**src/rtl/mem_arbiter_pkg.sv**
```systemverilog
// ---------------------------------------------------------------------------
// mem_arbiter_pkg : shared types for the two-port to one-port memory arbiter
// Revision 1.0
// ---------------------------------------------------------------------------
`default_nettype none

package mem_arbiter_pkg;

  typedef logic [15:0] lc3b_word;

  typedef struct packed {
    logic       read;
    logic       write;
    logic [1:0] wmask;
    lc3b_word   address;
    lc3b_word   wdata;
  } lc3b_mem_req;

  typedef enum logic [2:0] {
    ARB_IDLE   = 3'd0,
    ARB_BUSY_A = 3'd1,
    ARB_BUSY_B = 3'd2,
    ARB_DONE_A = 3'd3,
    ARB_DONE_B = 3'd4
  } lc3b_arb_state;

  // A request with both strobes high is treated as a write.
  function automatic lc3b_mem_req make_req(input logic rd, input logic wr,
                                           input logic [1:0] mask,
                                           input lc3b_word addr, input lc3b_word data);
    lc3b_mem_req r;
    r.read    = rd & ~wr;
    r.write   = wr;
    r.wmask   = mask;
    r.address = addr;
    r.wdata   = data;
    return r;
  endfunction

endpackage

`default_nettype wire

```
**src/rtl/mem_arbiter_if.sv**
```systemverilog
// ---------------------------------------------------------------------------
// mem_arbiter_if : one memory request/response channel
// Revision 1.0
// ---------------------------------------------------------------------------
`default_nettype none

interface mem_arbiter_if;
  import mem_arbiter_pkg::*;

  logic       read;
  logic       write;
  logic [1:0] wmask;
  lc3b_word   address;
  lc3b_word   wdata;
  logic       resp;
  lc3b_word   rdata;

  modport master (output read, output write, output wmask, output address, output wdata,
                  input  resp, input  rdata);

  modport slave  (input  read, input  write, input  wmask, input  address, input  wdata,
                  output resp, output rdata);
endinterface

`default_nettype wire

```
**src/rtl/mem_arbiter.sv**
```systemverilog
// ---------------------------------------------------------------------------
// mem_arbiter : serialises ports A and B onto one pmem port, with watchdog
// Revision 1.0
// ---------------------------------------------------------------------------
`default_nettype none

module mem_arbiter
  import mem_arbiter_pkg::*;
#(
  parameter int TIMEOUT_CYC = 255
) (
  input  logic          clk,
  input  logic          rst_n,
  mem_arbiter_if.slave  a,
  mem_arbiter_if.slave  b,
  mem_arbiter_if.master pmem,
  output logic          timeout_err
);

  localparam int CNT_W = ($clog2(TIMEOUT_CYC + 1) > 8) ? $clog2(TIMEOUT_CYC + 1) : 8;
  localparam logic [CNT_W-1:0] CNT_LAST = (TIMEOUT_CYC == 0) ? '0 : CNT_W'(TIMEOUT_CYC - 1);

  lc3b_arb_state    state;
  lc3b_mem_req      lat;
  logic             last_b;
  logic [CNT_W-1:0] cnt;
  lc3b_word         a_rdata_reg;
  lc3b_word         b_rdata_reg;

  logic req_a;
  logic req_b;
  logic grant_a;
  logic grant_b;
  logic busy;
  logic serving_a;

  assign req_a     = a.read | a.write;
  assign req_b     = b.read | b.write;
  // On contention the port that did not win last time goes next.
  assign grant_b   = req_b & (~req_a | ~last_b);
  assign grant_a   = req_a & ~grant_b;
  assign busy      = (state == ARB_BUSY_A) || (state == ARB_BUSY_B);
  assign serving_a = (state == ARB_BUSY_A);

  always_ff @(posedge clk or negedge rst_n) begin
    if (!rst_n) begin
      state       <= ARB_IDLE;
      lat         <= '0;
      last_b      <= 1'b0;
      cnt         <= '0;
      a_rdata_reg <= '0;
      b_rdata_reg <= '0;
      timeout_err <= 1'b0;
    end else begin
      timeout_err <= 1'b0;
      case (state)
        ARB_IDLE: begin
          if (grant_b) begin
            lat    <= make_req(b.read, b.write, b.wmask, b.address, b.wdata);
            last_b <= 1'b1;
            cnt    <= '0;
            state  <= ARB_BUSY_B;
          end else if (grant_a) begin
            lat    <= make_req(a.read, a.write, a.wmask, a.address, a.wdata);
            last_b <= 1'b0;
            cnt    <= '0;
            state  <= ARB_BUSY_A;
          end
        end
        ARB_BUSY_A, ARB_BUSY_B: begin
          if (pmem.resp) begin
            if (serving_a) a_rdata_reg <= pmem.rdata;
            else           b_rdata_reg <= pmem.rdata;
            state <= serving_a ? ARB_DONE_A : ARB_DONE_B;
          end else if ((TIMEOUT_CYC != 0) && (cnt == CNT_LAST)) begin
            if (serving_a) a_rdata_reg <= '0;
            else           b_rdata_reg <= '0;
            timeout_err <= 1'b1;
            state       <= serving_a ? ARB_DONE_A : ARB_DONE_B;
          end else begin
            cnt <= cnt + CNT_W'(1);
          end
        end
        ARB_DONE_A, ARB_DONE_B: state <= ARB_IDLE;
        default:                state <= ARB_IDLE;
      endcase
    end
  end

  // Strobes are gated by state so an asynchronous reset drops them at once.
  assign pmem.read    = busy & lat.read;
  assign pmem.write   = busy & lat.write;
  assign pmem.wmask   = lat.wmask;
  assign pmem.address = lat.address;
  assign pmem.wdata   = lat.wdata;

  assign a.resp  = (state == ARB_DONE_A);
  assign a.rdata = a_rdata_reg;
  assign b.resp  = (state == ARB_DONE_B);
  assign b.rdata = b_rdata_reg;

endmodule

`default_nettype wire
```
**src/flat_wrapper.sv**
```systemverilog
// flat-port wrapper written by rule: the top's interface ports become plain ports
module mem_arbiter_flat import mem_arbiter_pkg::*;
#(
  parameter int TIMEOUT_CYC = 255
)
  (clk, rst_n, timeout_err, a_read, a_write, a_wmask, a_address, a_wdata, a_resp, a_rdata, b_read, b_write, b_wmask, b_address, b_wdata, b_resp, b_rdata, pmem_read, pmem_write, pmem_wmask, pmem_address, pmem_wdata, pmem_resp, pmem_rdata);
  mem_arbiter_if a_i ();
  mem_arbiter_if b_i ();
  mem_arbiter_if pmem_i ();
  input  logic clk;
  input  logic rst_n;
  output logic timeout_err;
  input wire logic [$bits(a_i.read)-1:0] a_read;
  input wire logic [$bits(a_i.write)-1:0] a_write;
  input wire logic [$bits(a_i.wmask)-1:0] a_wmask;
  input wire logic [$bits(a_i.address)-1:0] a_address;
  input wire logic [$bits(a_i.wdata)-1:0] a_wdata;
  output wire logic [$bits(a_i.resp)-1:0] a_resp;
  output wire logic [$bits(a_i.rdata)-1:0] a_rdata;
  input wire logic [$bits(b_i.read)-1:0] b_read;
  input wire logic [$bits(b_i.write)-1:0] b_write;
  input wire logic [$bits(b_i.wmask)-1:0] b_wmask;
  input wire logic [$bits(b_i.address)-1:0] b_address;
  input wire logic [$bits(b_i.wdata)-1:0] b_wdata;
  output wire logic [$bits(b_i.resp)-1:0] b_resp;
  output wire logic [$bits(b_i.rdata)-1:0] b_rdata;
  output wire logic [$bits(pmem_i.read)-1:0] pmem_read;
  output wire logic [$bits(pmem_i.write)-1:0] pmem_write;
  output wire logic [$bits(pmem_i.wmask)-1:0] pmem_wmask;
  output wire logic [$bits(pmem_i.address)-1:0] pmem_address;
  output wire logic [$bits(pmem_i.wdata)-1:0] pmem_wdata;
  input wire logic [$bits(pmem_i.resp)-1:0] pmem_resp;
  input wire logic [$bits(pmem_i.rdata)-1:0] pmem_rdata;
  assign a_i.read = a_read;
  assign a_i.write = a_write;
  assign a_i.wmask = a_wmask;
  assign a_i.address = a_address;
  assign a_i.wdata = a_wdata;
  assign a_resp = a_i.resp;
  assign a_rdata = a_i.rdata;
  assign b_i.read = b_read;
  assign b_i.write = b_write;
  assign b_i.wmask = b_wmask;
  assign b_i.address = b_address;
  assign b_i.wdata = b_wdata;
  assign b_resp = b_i.resp;
  assign b_rdata = b_i.rdata;
  assign pmem_read = pmem_i.read;
  assign pmem_write = pmem_i.write;
  assign pmem_wmask = pmem_i.wmask;
  assign pmem_address = pmem_i.address;
  assign pmem_wdata = pmem_i.wdata;
  assign pmem_i.resp = pmem_resp;
  assign pmem_i.rdata = pmem_rdata;
  mem_arbiter #(.TIMEOUT_CYC(TIMEOUT_CYC)) u_core (.clk(clk), .rst_n(rst_n), .a(a_i), .b(b_i), .pmem(pmem_i), .timeout_err(timeout_err));
endmodule
```
**config.mk**
```make
export PLATFORM = asap7
export DESIGN_NAME = mem_arbiter_flat
export DESIGN_NICKNAME = d
export VERILOG_FILES = /design/src/rtl/mem_arbiter_pkg.sv /design/src/rtl/mem_arbiter_if.sv /design/src/rtl/mem_arbiter.sv /design/src/flat_wrapper.sv
export SDC_FILE = /design/constraint.sdc
export NUM_CORES = 1
export LEC_CHECK = 0
export ABC_AREA = 0
export ABC_CLOCK_PERIOD_IN_PS = 190
export BUFFER_PORTS_ARGS = -buffer_cell BUFx2_ASAP7_75t_R
export CORE_UTILIZATION = 28
export CORNER = BC
export DETAILED_ROUTE_END_ITERATION = 16
export SYNTH_ARGS = -nofsm -noshare
export SYNTH_HDL_FRONTEND = slang
export SYNTH_SLANG_ARGS = --single-unit
export TNS_END_PERCENT = 100
```
**constraint.sdc**
```tcl
# times in ps, capacitances in fF
create_clock -name clk -period 190 [get_ports clk]
set_input_delay 9.5 -clock clk [delete_from_list [all_inputs] [get_ports clk]]
set_output_delay 9.5 -clock clk [all_outputs]
set_load 1 [all_outputs]
```
### Word level (Yosys, flattened, before mapping)

Index checks and enable logic that the tools add are counted.

* register bits after elaboration: 81
* input port bits: 91

* equal/unequal tests: 9
* bitwise logic cells: 15
* add/sub/neg operators: 1
* reductions and logical operators: 11
* multiplexer cells: 26

Operators by type and width (number)
* $mux W16: 8
* $mux W36: 2
* $mux W8: 4
* $pmux W8 S2: 1
* $mux W3: 5
* $add A8 B1 Y8 const B: 1
* $eq A8 B8 Y1 const B: 1
* $and A1 B1 Y1: 6
* $eq A3 B2 Y1 const B: 2
* $not A1 Y1: 6
* $pmux W3 S2: 1
* $reduce_and A3 Y1: 2
* $reduce_bool A2 Y1: 3
* $mux W1: 5
* $ne A2 B2 Y1 const B: 2
* $reduce_and A2 Y1: 2
* $reduce_and A4 Y1: 1
* $eq A3 B1 Y1 const B: 1
* $eq A3 B3 Y1 const B: 1
* $logic_not A3 Y1: 1
* $ne A3 B1 Y1 const B: 1
* $ne A3 B2 Y1 const B: 1
* $or A1 B1 Y1: 3
* $reduce_or A2 Y1: 1
* $logic_or A1 B1 Y1: 1

### Depth between registers and ports, before layout

Gate-level depths: netlist of run 1.

* depth after elaboration: 9
* gate-level depth with buffers: 6
* depth with buffers taken out: 5

### Worst setup path before layout of run 1

No wires, ideal clock.

* kind: register -> register
* start: reg u_core.cnt[6]
* end: reg u_core.state[0]
* clock period less this slack: 192.5 ps
* path slack: -2.5 ps
* stages on the path, launching flop included: 6
* path buffers: 0
* arrival: 177.8 ps
* library setup time: 14.6 ps
* data required time: 175.4 ps
* path through: DFFASRHQNx1 -> OR4x1 -> OR4x2 -> NAND3x1 -> AND3x1 -> OA21x2

* word-level cells in the longest chain between the ends: 3

Ends and longest elaborated chain
* start: declaration: RTL line mem_arbiter.sv:26 `logic [CNT_W-1:0] cnt;`
* start signal: assignment: RTL line mem_arbiter.sv:81 `cnt <= cnt + CNT_W'(1);`
* $eq A8 B8 Y1: RTL line mem_arbiter.sv:75 `end else if ((TIMEOUT_CYC != 0) && (cnt == CNT_LAST)) begin`
* $ne A3 B2 Y1 (no source line)
* $reduce_and A2 Y1 (no source line)
* end signal: assignment: RTL line mem_arbiter.sv:74 `state <= serving_a ? ARB_DONE_A : ARB_DONE_B;`
* end signal: assignment: RTL line mem_arbiter.sv:79 `state <= serving_a ? ARB_DONE_A : ARB_DONE_B;`
* end: declaration: RTL line mem_arbiter.sv:23 `lc3b_arb_state state;`

Every way passes these cells.
A chain may end at the register's enable or synchronous reset.

### Worst setup path in the final report of run 1

* start: reg u_core.cnt[5]
* end: reg u_core.b_rdata_reg[10], in the netlist u_core.b.rdata[10]

* word-level cells in the longest chain between the ends: 3

Ends and longest elaborated chain
* $eq A8 B8 Y1: RTL line mem_arbiter.sv:75
* $reduce_bool A2 Y1 (no source line)
* $reduce_and A3 Y1 (no source line)
* end signal: assignment: RTL line mem_arbiter.sv:73 `else b_rdata_reg <= pmem.rdata;`
* end: declaration: RTL line mem_arbiter.sv:28 `lc3b_word b_rdata_reg;`

Every way passes these cells.

==> qor.txt, run 1 <==
Bufs on Longest Clock Path: 2
Placed Cells: 775
fillers: 1048
Leakage: 45.9 nW
Pre-antenna DRT Iters: 3
HPWL Detailed: 1.15 mm
Overall Power: 3.62 mW
slowest stage delay, CP: 46 ps
vias in the first global route: 5476
Yosys warning count: 1
worst-path fanout max: 17
period utilization: 0.995
setup TNS: 0 ps
maxcap violations: 0
flip-flop and latch count after synthesis: 81
Setup CP Type: reg -> reg
Non-Filler Instances: 988
H-tree Lvls: 3
final net count: 966
Cell Rows: 54
Die Span X: 16.9 µm
max_slew headroom: 0.629
vias post-DR: 5813
port bufs: 161
library cells used by synthesis: 30
worst-skew pair later-pin latency: 49 ps
r2r worst-path depth: 5
Fin. Hold Viols: 0
share of layout cells above drive strength 1: 0.522
hold path cells: 4
starting DRC count in detailed routing: 134
Routed wire per std cell: 1.75 µm
clock slew at reported path FFs: 23 ps
Cell Area, Synth: 62.0 µm²
RD Place Congestion: 0.535
GRT overflow: 0
WP data arrival: 235 ps
I/O pin cnt: 162
total CTS buffers: 9
core area: 217 µm²
Die Y: 16.9 µm
drt total wl: 1.73 mm
root buffer cell: BUFx4
largest net degree at the start of global routing: 35
synth top area cells: DFFASRHQNx1 (50%), INVx1 (8.0%), AOI21x1 (6.6%), OA211x2 (6.6%), BUFx2 (6.3%)
Worst VDD drop: 8.32 mV
unrepaired setup endpoints after global routing: true
crit start category: flip-flop
Critical Path RT: 236 ps
FMAX: 5290 MHz
DIE AREA: 285 µm²
Mean Syn Cell Area: 0.136 µm²
outcome: completed
fin crit period: 189 ps
diode count: 0
drt drc: 0
final setup vio count: 0
area delta synth->final: 54.6%
starting density of the core: 0.286
first-pass GRT wire length: 2.58 mm
Synth top area share: 0.495
final slew viol count: 0
Total Routing Usage GR: 0.0705
antenna-violating nets left: 0
Syn Inst Count: 456
sequential area share after synthesis: 0.495
most used cell, CP: NAND2x2
# clock sinks: 81
TritonCTS clock tree: done
routed vias/inst: 5.88
HP Class: in -> reg
Critical-path top delay cell: DFFASRHQNx1
worst-path cell chain: OR4x1 > OR4x2 > NAND2x2 > NAND2x2 > AO32x1
Layout Skew: 3.78 ps
PD cells: 37700 mW/mm²
Tightest Pin Transition: 119 ps
Critical Path Sink Type: flip-flop
final hold slack: 4.60 ps
Synth area leader: DFFASRHQNx1
==> flip-flops by register name (all words and copies together), names as in the netlist <==
name                 cells
u_core.b.rdata          16
u_core.pmem.wmask        2
u_core.timeout_err       1
u_core.state             3
u_core.cnt               8
u_core.pmem.address     16
u_core.a.rdata          16
u_core.pmem.wdata       16
u_core.lat               2
u_core.last_b            1
==> power breakdown <==
part           total [mW]  leakage, nW  switching [mW]  internal (mW)
clock               0.418         1.27           0.271          0.147
sequential           1.23         9.38           0.172           1.05
combinational        1.97         35.2           0.977          0.996
total                3.62         45.9            1.42           2.20
==> worst paths after layout <==
check                                       start                     end  slack [ps]
min in group asynchronous                   rst_n      u_core.b.rdata[15]           7
max                                 u_core.cnt[5]      u_core.b.rdata[10]         0.9
min                                     pmem_resp           u_core.cnt[1]           5
min reg2reg                u_core.pmem.address[1]  u_core.pmem.address[1]          39
max reg2reg                         u_core.cnt[5]      u_core.b.rdata[10]         0.9
max in group asynchronous                   rst_n    u_core.pmem.wdata[9]         129
==> what timing repair did <==
action	CTS	global route
hold endpoints to repair	98	20
setup buffers	4	0
hold buffers	160	32
setup endpoints to repair	5	65
pin swaps	4	27
gates resized for setup	1	6
cloned	0	2
==> area by class of cell <==
class                      count  area [µm²]  share of cell area
clock inverter                 7        1.37              0.0143
inverter                     114        5.00              0.0522
sequential                    81        30.7               0.320
timing repair buffer         384        29.0               0.303
tap                          108        3.15              0.0329
multi-input combinational    204        22.1               0.231
clock buffer                   9       0.919             0.00958
tie                           81        3.54              0.0370
==> cells in the mapped netlist <==
cell type and number:
AO221x1 3, OR4x1 2, AO21x1 6, OAI22x1 1, OR3x1 4, NAND3x1 1
BUFx6f 2, XOR2x2 2, OA21x2 6, AND2x2 2, AOI211x1 2, AO32x1 32
INVx1 114, AND3x1 7, OR5x1 2, NAND2x2 3, OAI21x1 5, OA211x2 35
NOR2x1 5, AOI21x1 35, NAND2x1 41, OR2x2 4, AND3x2 2, BUFx2 54
BUFx3 1, AND4x1 1, OR4x2 1, DFFASRHQNx1 81, TIEHIx1 1, AO22x1 1
==> stage by stage <==
step / setup slack (ps) / cell area, µm² / utilization
after global routing: -4.38 / 95.9 / 0.443
after global placement: 3.24 / 78.9 / 0.365
final: 0.918 / 95.9 / 0.443
after floorplan: -1.60 / 65.5 / -
after detailed placement: 1.66 / 78.9 / 0.365
after CTS: -0.0135 / 93.2 / 0.430
==> placed cells by master (no fill, tap or decap), types with 3 or more instances in the layout <==
| master | count |
|---|---|
| BUFx2 | 352 |
| AO221x1 | 3 |
| OA211x2 | 35 |
| NOR2x1 | 5 |
| AND3x1 | 6 |
| BUFx6f | 7 |
| BUFx3 | 22 |
| AND3x2 | 3 |
| DFFASRHQNx1 | 81 |
| AO32x1 | 32 |
| NAND2x2 | 3 |
| OAI21x1 | 5 |
| INVx1 | 113 |
| TIEHIx1 | 81 |
| AOI21x1 | 35 |
| OA21x2 | 6 |
| AO21x1 | 5 |
| OR3x1 | 4 |
| NAND2x1 | 41 |
| BUFx4 | 10 |
| OR2x2 | 4 |
==> kinds of logic (layout without fill, tap and decap cells) <==
family / after synthesis / in the layout / share of synthesized area
buffers and inverters: 171 / 514 / 0.150
other: 1 / 81 / 0.000705
xor gates and xnor gates: 2 / 2 / 0.00517
DFF: 81 / 81 / 0.495
AOI/OAI and AO/OA: 126 / 126 / 0.237
and+or+nand+nor: 75 / 76 / 0.112
==> critical path, delay by kind of cell (launching register included) <==
| kind | cells | cell delay, ps |
|---|---|---|
| AND/OR/NAND/NOR | 4 | 107 |
| flip-flops | 1 | 46 |
| AO/OA/AOI/OAI | 1 | 30 |
==> layer usage <==
layer | wire length [µm] | track usage | vias up
M4 | 123 | 0.0195 | 131
M1 | - | - | 2220
M5 | 128 | 0.0287 | 0
M6 | 0 | 0 | 0
M7 | 0 | 0 | -
M3 | 906 | 0.154 | 373
M2 | 570 | 0.140 | 3089
(Power assumes the default switching activity.)
==> run 2: changes to the inputs <==
- RECOVER_POWER: default -> 25
- SLEW_MARGIN: default -> 0
==> qor.txt, run 2 (synthesized netlist as in run 1, its figures left out) <==
outcome: completed
Worst VDD drop: 8.32 mV
slowest stage delay, CP: 46 ps
Die Y: 16.9 µm
diode count: 0
vias in the first global route: 5476
HP Class: in -> reg
M3 wire length: 911 µm
GRT overflow: 0
Critical Path Sink Type: flip-flop
Routed wire per std cell: 1.75 µm
Tightest Pin Transition: 117 ps
Leakage: 45.6 nW
fin crit period: 189 ps
Die Span X: 16.9 µm
drt total wl: 1.73 mm
unrepaired setup endpoints after global routing: true
HPWL Detailed: 1.15 mm
placed cell area: 78.9 µm²
worst setup margin: 1.28 ps
crit path from: u_core.cnt[5]
area delta synth->final: 54.2%
worst flop-to-flop path startpoint: u_core.cnt[5]
M2 wire length: 567 µm
Fin. Hold Viols: 0
first-pass GRT wire length: 2.58 mm
Critical Path RT: 236 ps
maxcap violations: 0
clock slew at reported path FFs: 23 ps
WL M4: 124 µm
worst-path cell chain: OR4x1 > OR4x2 > NAND2x2 > NAND2x2 > AO32x1
total CTS buffers: 9
worst-path fanout max: 17
antenna-violating nets left: 0
register area: 30.7 µm²
final setup vio count: 0
period utilization: 0.993
port bufs: 161
WP data arrival: 234 ps
final slew viol count: 0
crit-path leading delay family: simple AND/OR/NAND/NOR gates
DIE AREA: 285 µm²
root buffer cell: BUFx4
routed vias/inst: 5.87
largest net degree at the start of global routing: 35
final net count: 966
RD Place Congestion: 0.535
max_slew headroom: 0.634
most frequent cells in the layout: BUFx2 (355), INVx1 (113), DFFASRHQNx1 (81), TIEHIx1 (81), NAND2x1 (41)
I/O pin cnt: 162
FMAX: 5300 MHz
crit start category: flip-flop
core area: 217 µm²
commonest non-fill, non-tap cell in the layout: BUFx2
fillers: 1052
Pre-antenna DRT Iters: 4
PD cells: 37800 mW/mm²
final hold slack: 4.57 ps
Critical-path top delay cell: DFFASRHQNx1
Layout Skew: 4.00 ps
most used cell, CP: NAND2x2
Place WS: 1.66 ps
starting DRC count in detailed routing: 121
drt drc: 0
hold path start: pmem_resp
Cell Rows: 54
TritonCTS clock tree: done
CP Buf/Inv Count: 0
Total Routing Usage GR: 0.0705
H-tree Lvls: 3
# clock sinks: 81
Bufs on Longest Clock Path: 2
starting density of the core: 0.286
multi-input combinational cell area: 22.1 µm²
Setup CP Type: reg -> reg
vias post-DR: 5795
share of layout cells above drive strength 1: 0.522
fin area: 95.6 µm²
worst-skew pair later-pin latency: 49 ps
-- run 2: cell types whose count changed in the layout (fill, tap and decap cells not counted) --
| cell | previous run | this run |
|---|---|---|
| BUFx6f | 7 | 4 |
| BUFx2 | 352 | 355 |
-- run 2: final timing paths --
path | end | slack, ps | cells past startpoint
worst max-delay path | u_core.b.rdata[10] | 1 | 5
worst min-delay path | u_core.cnt[1] | 5 | 4
worst max register to register | u_core.b.rdata[10] | 1 | 5
worst min register to register | u_core.pmem.address[1] | 39 | 1
max in group asynchronous | u_core.pmem.wdata[9] | 134 | 5
min in group asynchronous | u_core.a.rdata[15] | 12 | 5
-- run 2: worst min-delay path: stages --
cell	delay [ps]
BUFx2	12
INVx1	11
AND3x2	20
AO22x1	16
-- run 2: report_power, final --
part	internal, mW	switching (mW)
clock network	0.147	0.271
logic	0.994	0.977
registers	1.05	0.172
-- run 2: routing by layer --
metal / share of wire / up-vias / global-route usage
M6: 0 / 0 / 0
M4: 0.072 / 127 / 0.0195
M3: 0.53 / 350 / 0.154
M2: 0.33 / 3098 / 0.140
M5: 0.073 / 0 / 0.0287
M7: 0 / - / 0
M1: - / 2220 / -
-- run 2: metrics by stage --
| stage | std cells | TNS [ps] | total power, mW | utilization |
|---|---|---|---|---|
| floorplan | 536 | -30.3 | 2.60 | - |
| global placement | 775 | 0 | 3.06 | 0.365 |
| global route | 988 | -75.6 | 3.76 | 0.442 |
| finish | 988 | 0 | 3.61 | 0.442 |
| CTS | 954 | -0.0135 | 3.59 | 0.430 |
| detailed placement | 775 | 0 | 3.07 | 0.365 |
-- run 2: final cells by class --
class | instances | share of cell area
inverters | 114 | 0.0523
clock buffers | 9 | 0.00960
repair buffers | 384 | 0.301
multi-input cells | 204 | 0.232
tie cells | 81 | 0.0370
clock inverters | 7 | 0.0143
well taps | 108 | 0.0329
flip-flops and latches | 81 | 0.321
-- run 2: what timing repair did --
action	CTS	global route
pin swaps	4	27
hold buffers	160	32
cloned	0	2
endpoints found under the hold margin	98	20
setup buffers	4	0
gates resized for setup	1	6
endpoints found under the setup margin	5	65
==> run 3: changes to the inputs <==
- CELL_PAD_IN_SITES_DETAIL_PLACEMENT: default -> 1
- CELL_PAD_IN_SITES_GLOBAL_PLACEMENT: default -> 1
- CORE_MARGIN: default -> 2
- PLACE_DENSITY_LB_ADDON: default -> 0.1
==> qor.txt, run 3 (synthesized netlist as in run 1, its figures left out) <==
worst setup margin: -7.47 ps
final setup vio count: 32
starting density of the core: 0.288
TritonCTS clock tree: done
diode count: 0
r2r worst-path depth: 6
Bufs on Longest Clock Path: 2
outcome: complete, but fails checks
Routed wire per std cell: 2.03 µm
# clock sinks: 81
total CTS buffers: 9
placed cell area: 78.9 µm²
max_slew headroom: 0.730
Die Y: 18.9 µm
Gate power share: 0.544
port bufs: 161
drt drc: 0
worst hold endpoint: u_core.pmem.address[5]
switching power total: 1.42 mW
Overall Power: 3.64 mW
Clk pwr share: 0.118
DIE AREA: 357 µm²
drt total wl: 2.02 mm
worst-skew pair later-pin latency: 49 ps
antenna-violating nets left: 0
Cell Rows: 54
HPWL Detailed: 1.41 mm
Worst VDD drop: 7.71 mV
hold path start: a_address[5]
area delta synth->final: 54.8%
fillers: 1509
RD Place Congestion: 0.552
first-pass GRT wire length: 3.04 mm
maxcap violations: 0
RR Endpoint: u_core.a.rdata[3]
crit start category: flip-flop
Die Span X: 18.9 µm
hold path cells: 5
starting DRC count in detailed routing: 118
period utilization: 1.04
clock slew at reported path FFs: 21 ps
Fin. Hold Viols: 0
I/O pin cnt: 162
Total Routing Usage GR: 0.0660
WP data arrival: 242 ps
PD cells: 37900 mW/mm²
most frequent cells in the layout: BUFx2 (355), INVx1 (113), DFFASRHQNx1 (81), TIEHIx1 (81), NAND2x1 (41)
Critical Path RT: 234 ps
unrepaired setup endpoints after global routing: true
Pre-antenna DRT Iters: 4
final net count: 971
routed vias/inst: 5.75
Layout Skew: 3.65 ps
H-tree Lvls: 3
worst-path fanout max: 8
share of layout cells above drive strength 1: 0.524
fin crit period: 197 ps
Net Sw Frac: 0.392
Leakage: 46.4 nW
crit path from: u_core.cnt[7]
vias post-DR: 5714
Critical Path Sink Type: flip-flop
P_int: 2.21 mW
root buffer cell: BUFx4
final slew viol count: 0
fin area: 96.0 µm²
commonest non-fill, non-tap cell in the layout: BUFx2
worst flop-to-flop path startpoint: u_core.cnt[7]
vias in the first global route: 5716
largest net degree at the start of global routing: 35
Setup CP Type: reg -> reg
HP Class: in -> reg
FMAX: 5060 MHz
Tightest Pin Transition: 86.4 ps
GRT overflow: 0
Sequential Power Share: 0.338
core area: 216 µm²
FF-to-FF setup slack: -7 ps
failing checks: setup timing
-- run 3: critical path: stages (launching register included) --
cell and delay (ps):
DFFASRHQNx1 45, OR4x1 28, OR4x2 38, NAND2x2 23
BUFx6f 18, NAND2x2 11, AO32x1 28
-- run 3: power groups by stage --
stage	logic [mW]	clock network, mW	registers, mW
finish	1.98	0.428	1.23
CTS	1.98	0.440	1.23
detailed placement	1.85	0	1.25
floorplan	1.37	0	1.23
global placement	1.83	0	1.25
global route	2.10	0.458	1.25
-- run 3: final cells by class --
cell class	count	area (µm²)	area share
Tap cell	108	3.15	0.0328
Timing Repair Buffer	387	29.2	0.304
Clock buffer	10	1.15	0.0120
Tie cell	81	3.54	0.0369
Clock inverter	6	0.802	0.00835
Sequential cell	81	30.7	0.320
Inverter	114	5.00	0.0521
Multi-Input combinational cell	206	22.5	0.234
-- run 3: how the worst max path moves through the flow --
stage	endpoint	slack, ps	depth (start not counted)
2_1_floorplan	u_core.state[0]	-2	5
3_3_place_gp	u_core.cnt[3]	3	5
3_5_place_dp	u_core.cnt[3]	0.6	5
4_1_cts	pmem_write	-6	4
5_1_grt	u_core.a.rdata[7]	-12	6
6_report	u_core.a.rdata[3]	-7	6
-- run 3: repair_timing --
action / in CTS / in global routing
gates cloned: 1 / 3
hold endpoints to repair: 91 / 18
endpoints found under the setup margin: 29 / 65
setup buffers: 1 / 4
gates resized for setup: 9 / 4
pin swaps: 17 / 17
hold buffers: 160 / 32
-- run 3: stage by stage --
| step | TNS [ps] | std cells | hold WS (ps) | util | setup slack (ps) |
|---|---|---|---|---|---|
| CTS | -90.5 | 955 | -14.3 | 0.431 | -6.32 |
| floorplan | -30.3 | 536 | -7.40 | - | -1.60 |
| global placement | 0 | 777 | 24.3 | 0.366 | 3.07 |
| global route | -334 | 993 | -0.0662 | 0.445 | -11.7 |
| detailed placement | 0 | 777 | 24.8 | 0.366 | 0.609 |
| finish | -153 | 993 | 1.47 | 0.445 | -7.47 |
-- run 3: per-layer routing --
| metal | track usage | wire [µm] | vias up |
|---|---|---|---|
| M5 | 0.0315 | 137 | 2 |
| M7 | 0 | 0 | - |
| M6 | 0 | 0 | 0 |
| M4 | 0.0280 | 163 | 119 |
| M1 | - | - | 2232 |
| M2 | 0.125 | 712 | 3094 |
| M3 | 0.137 | 1000 | 267 |
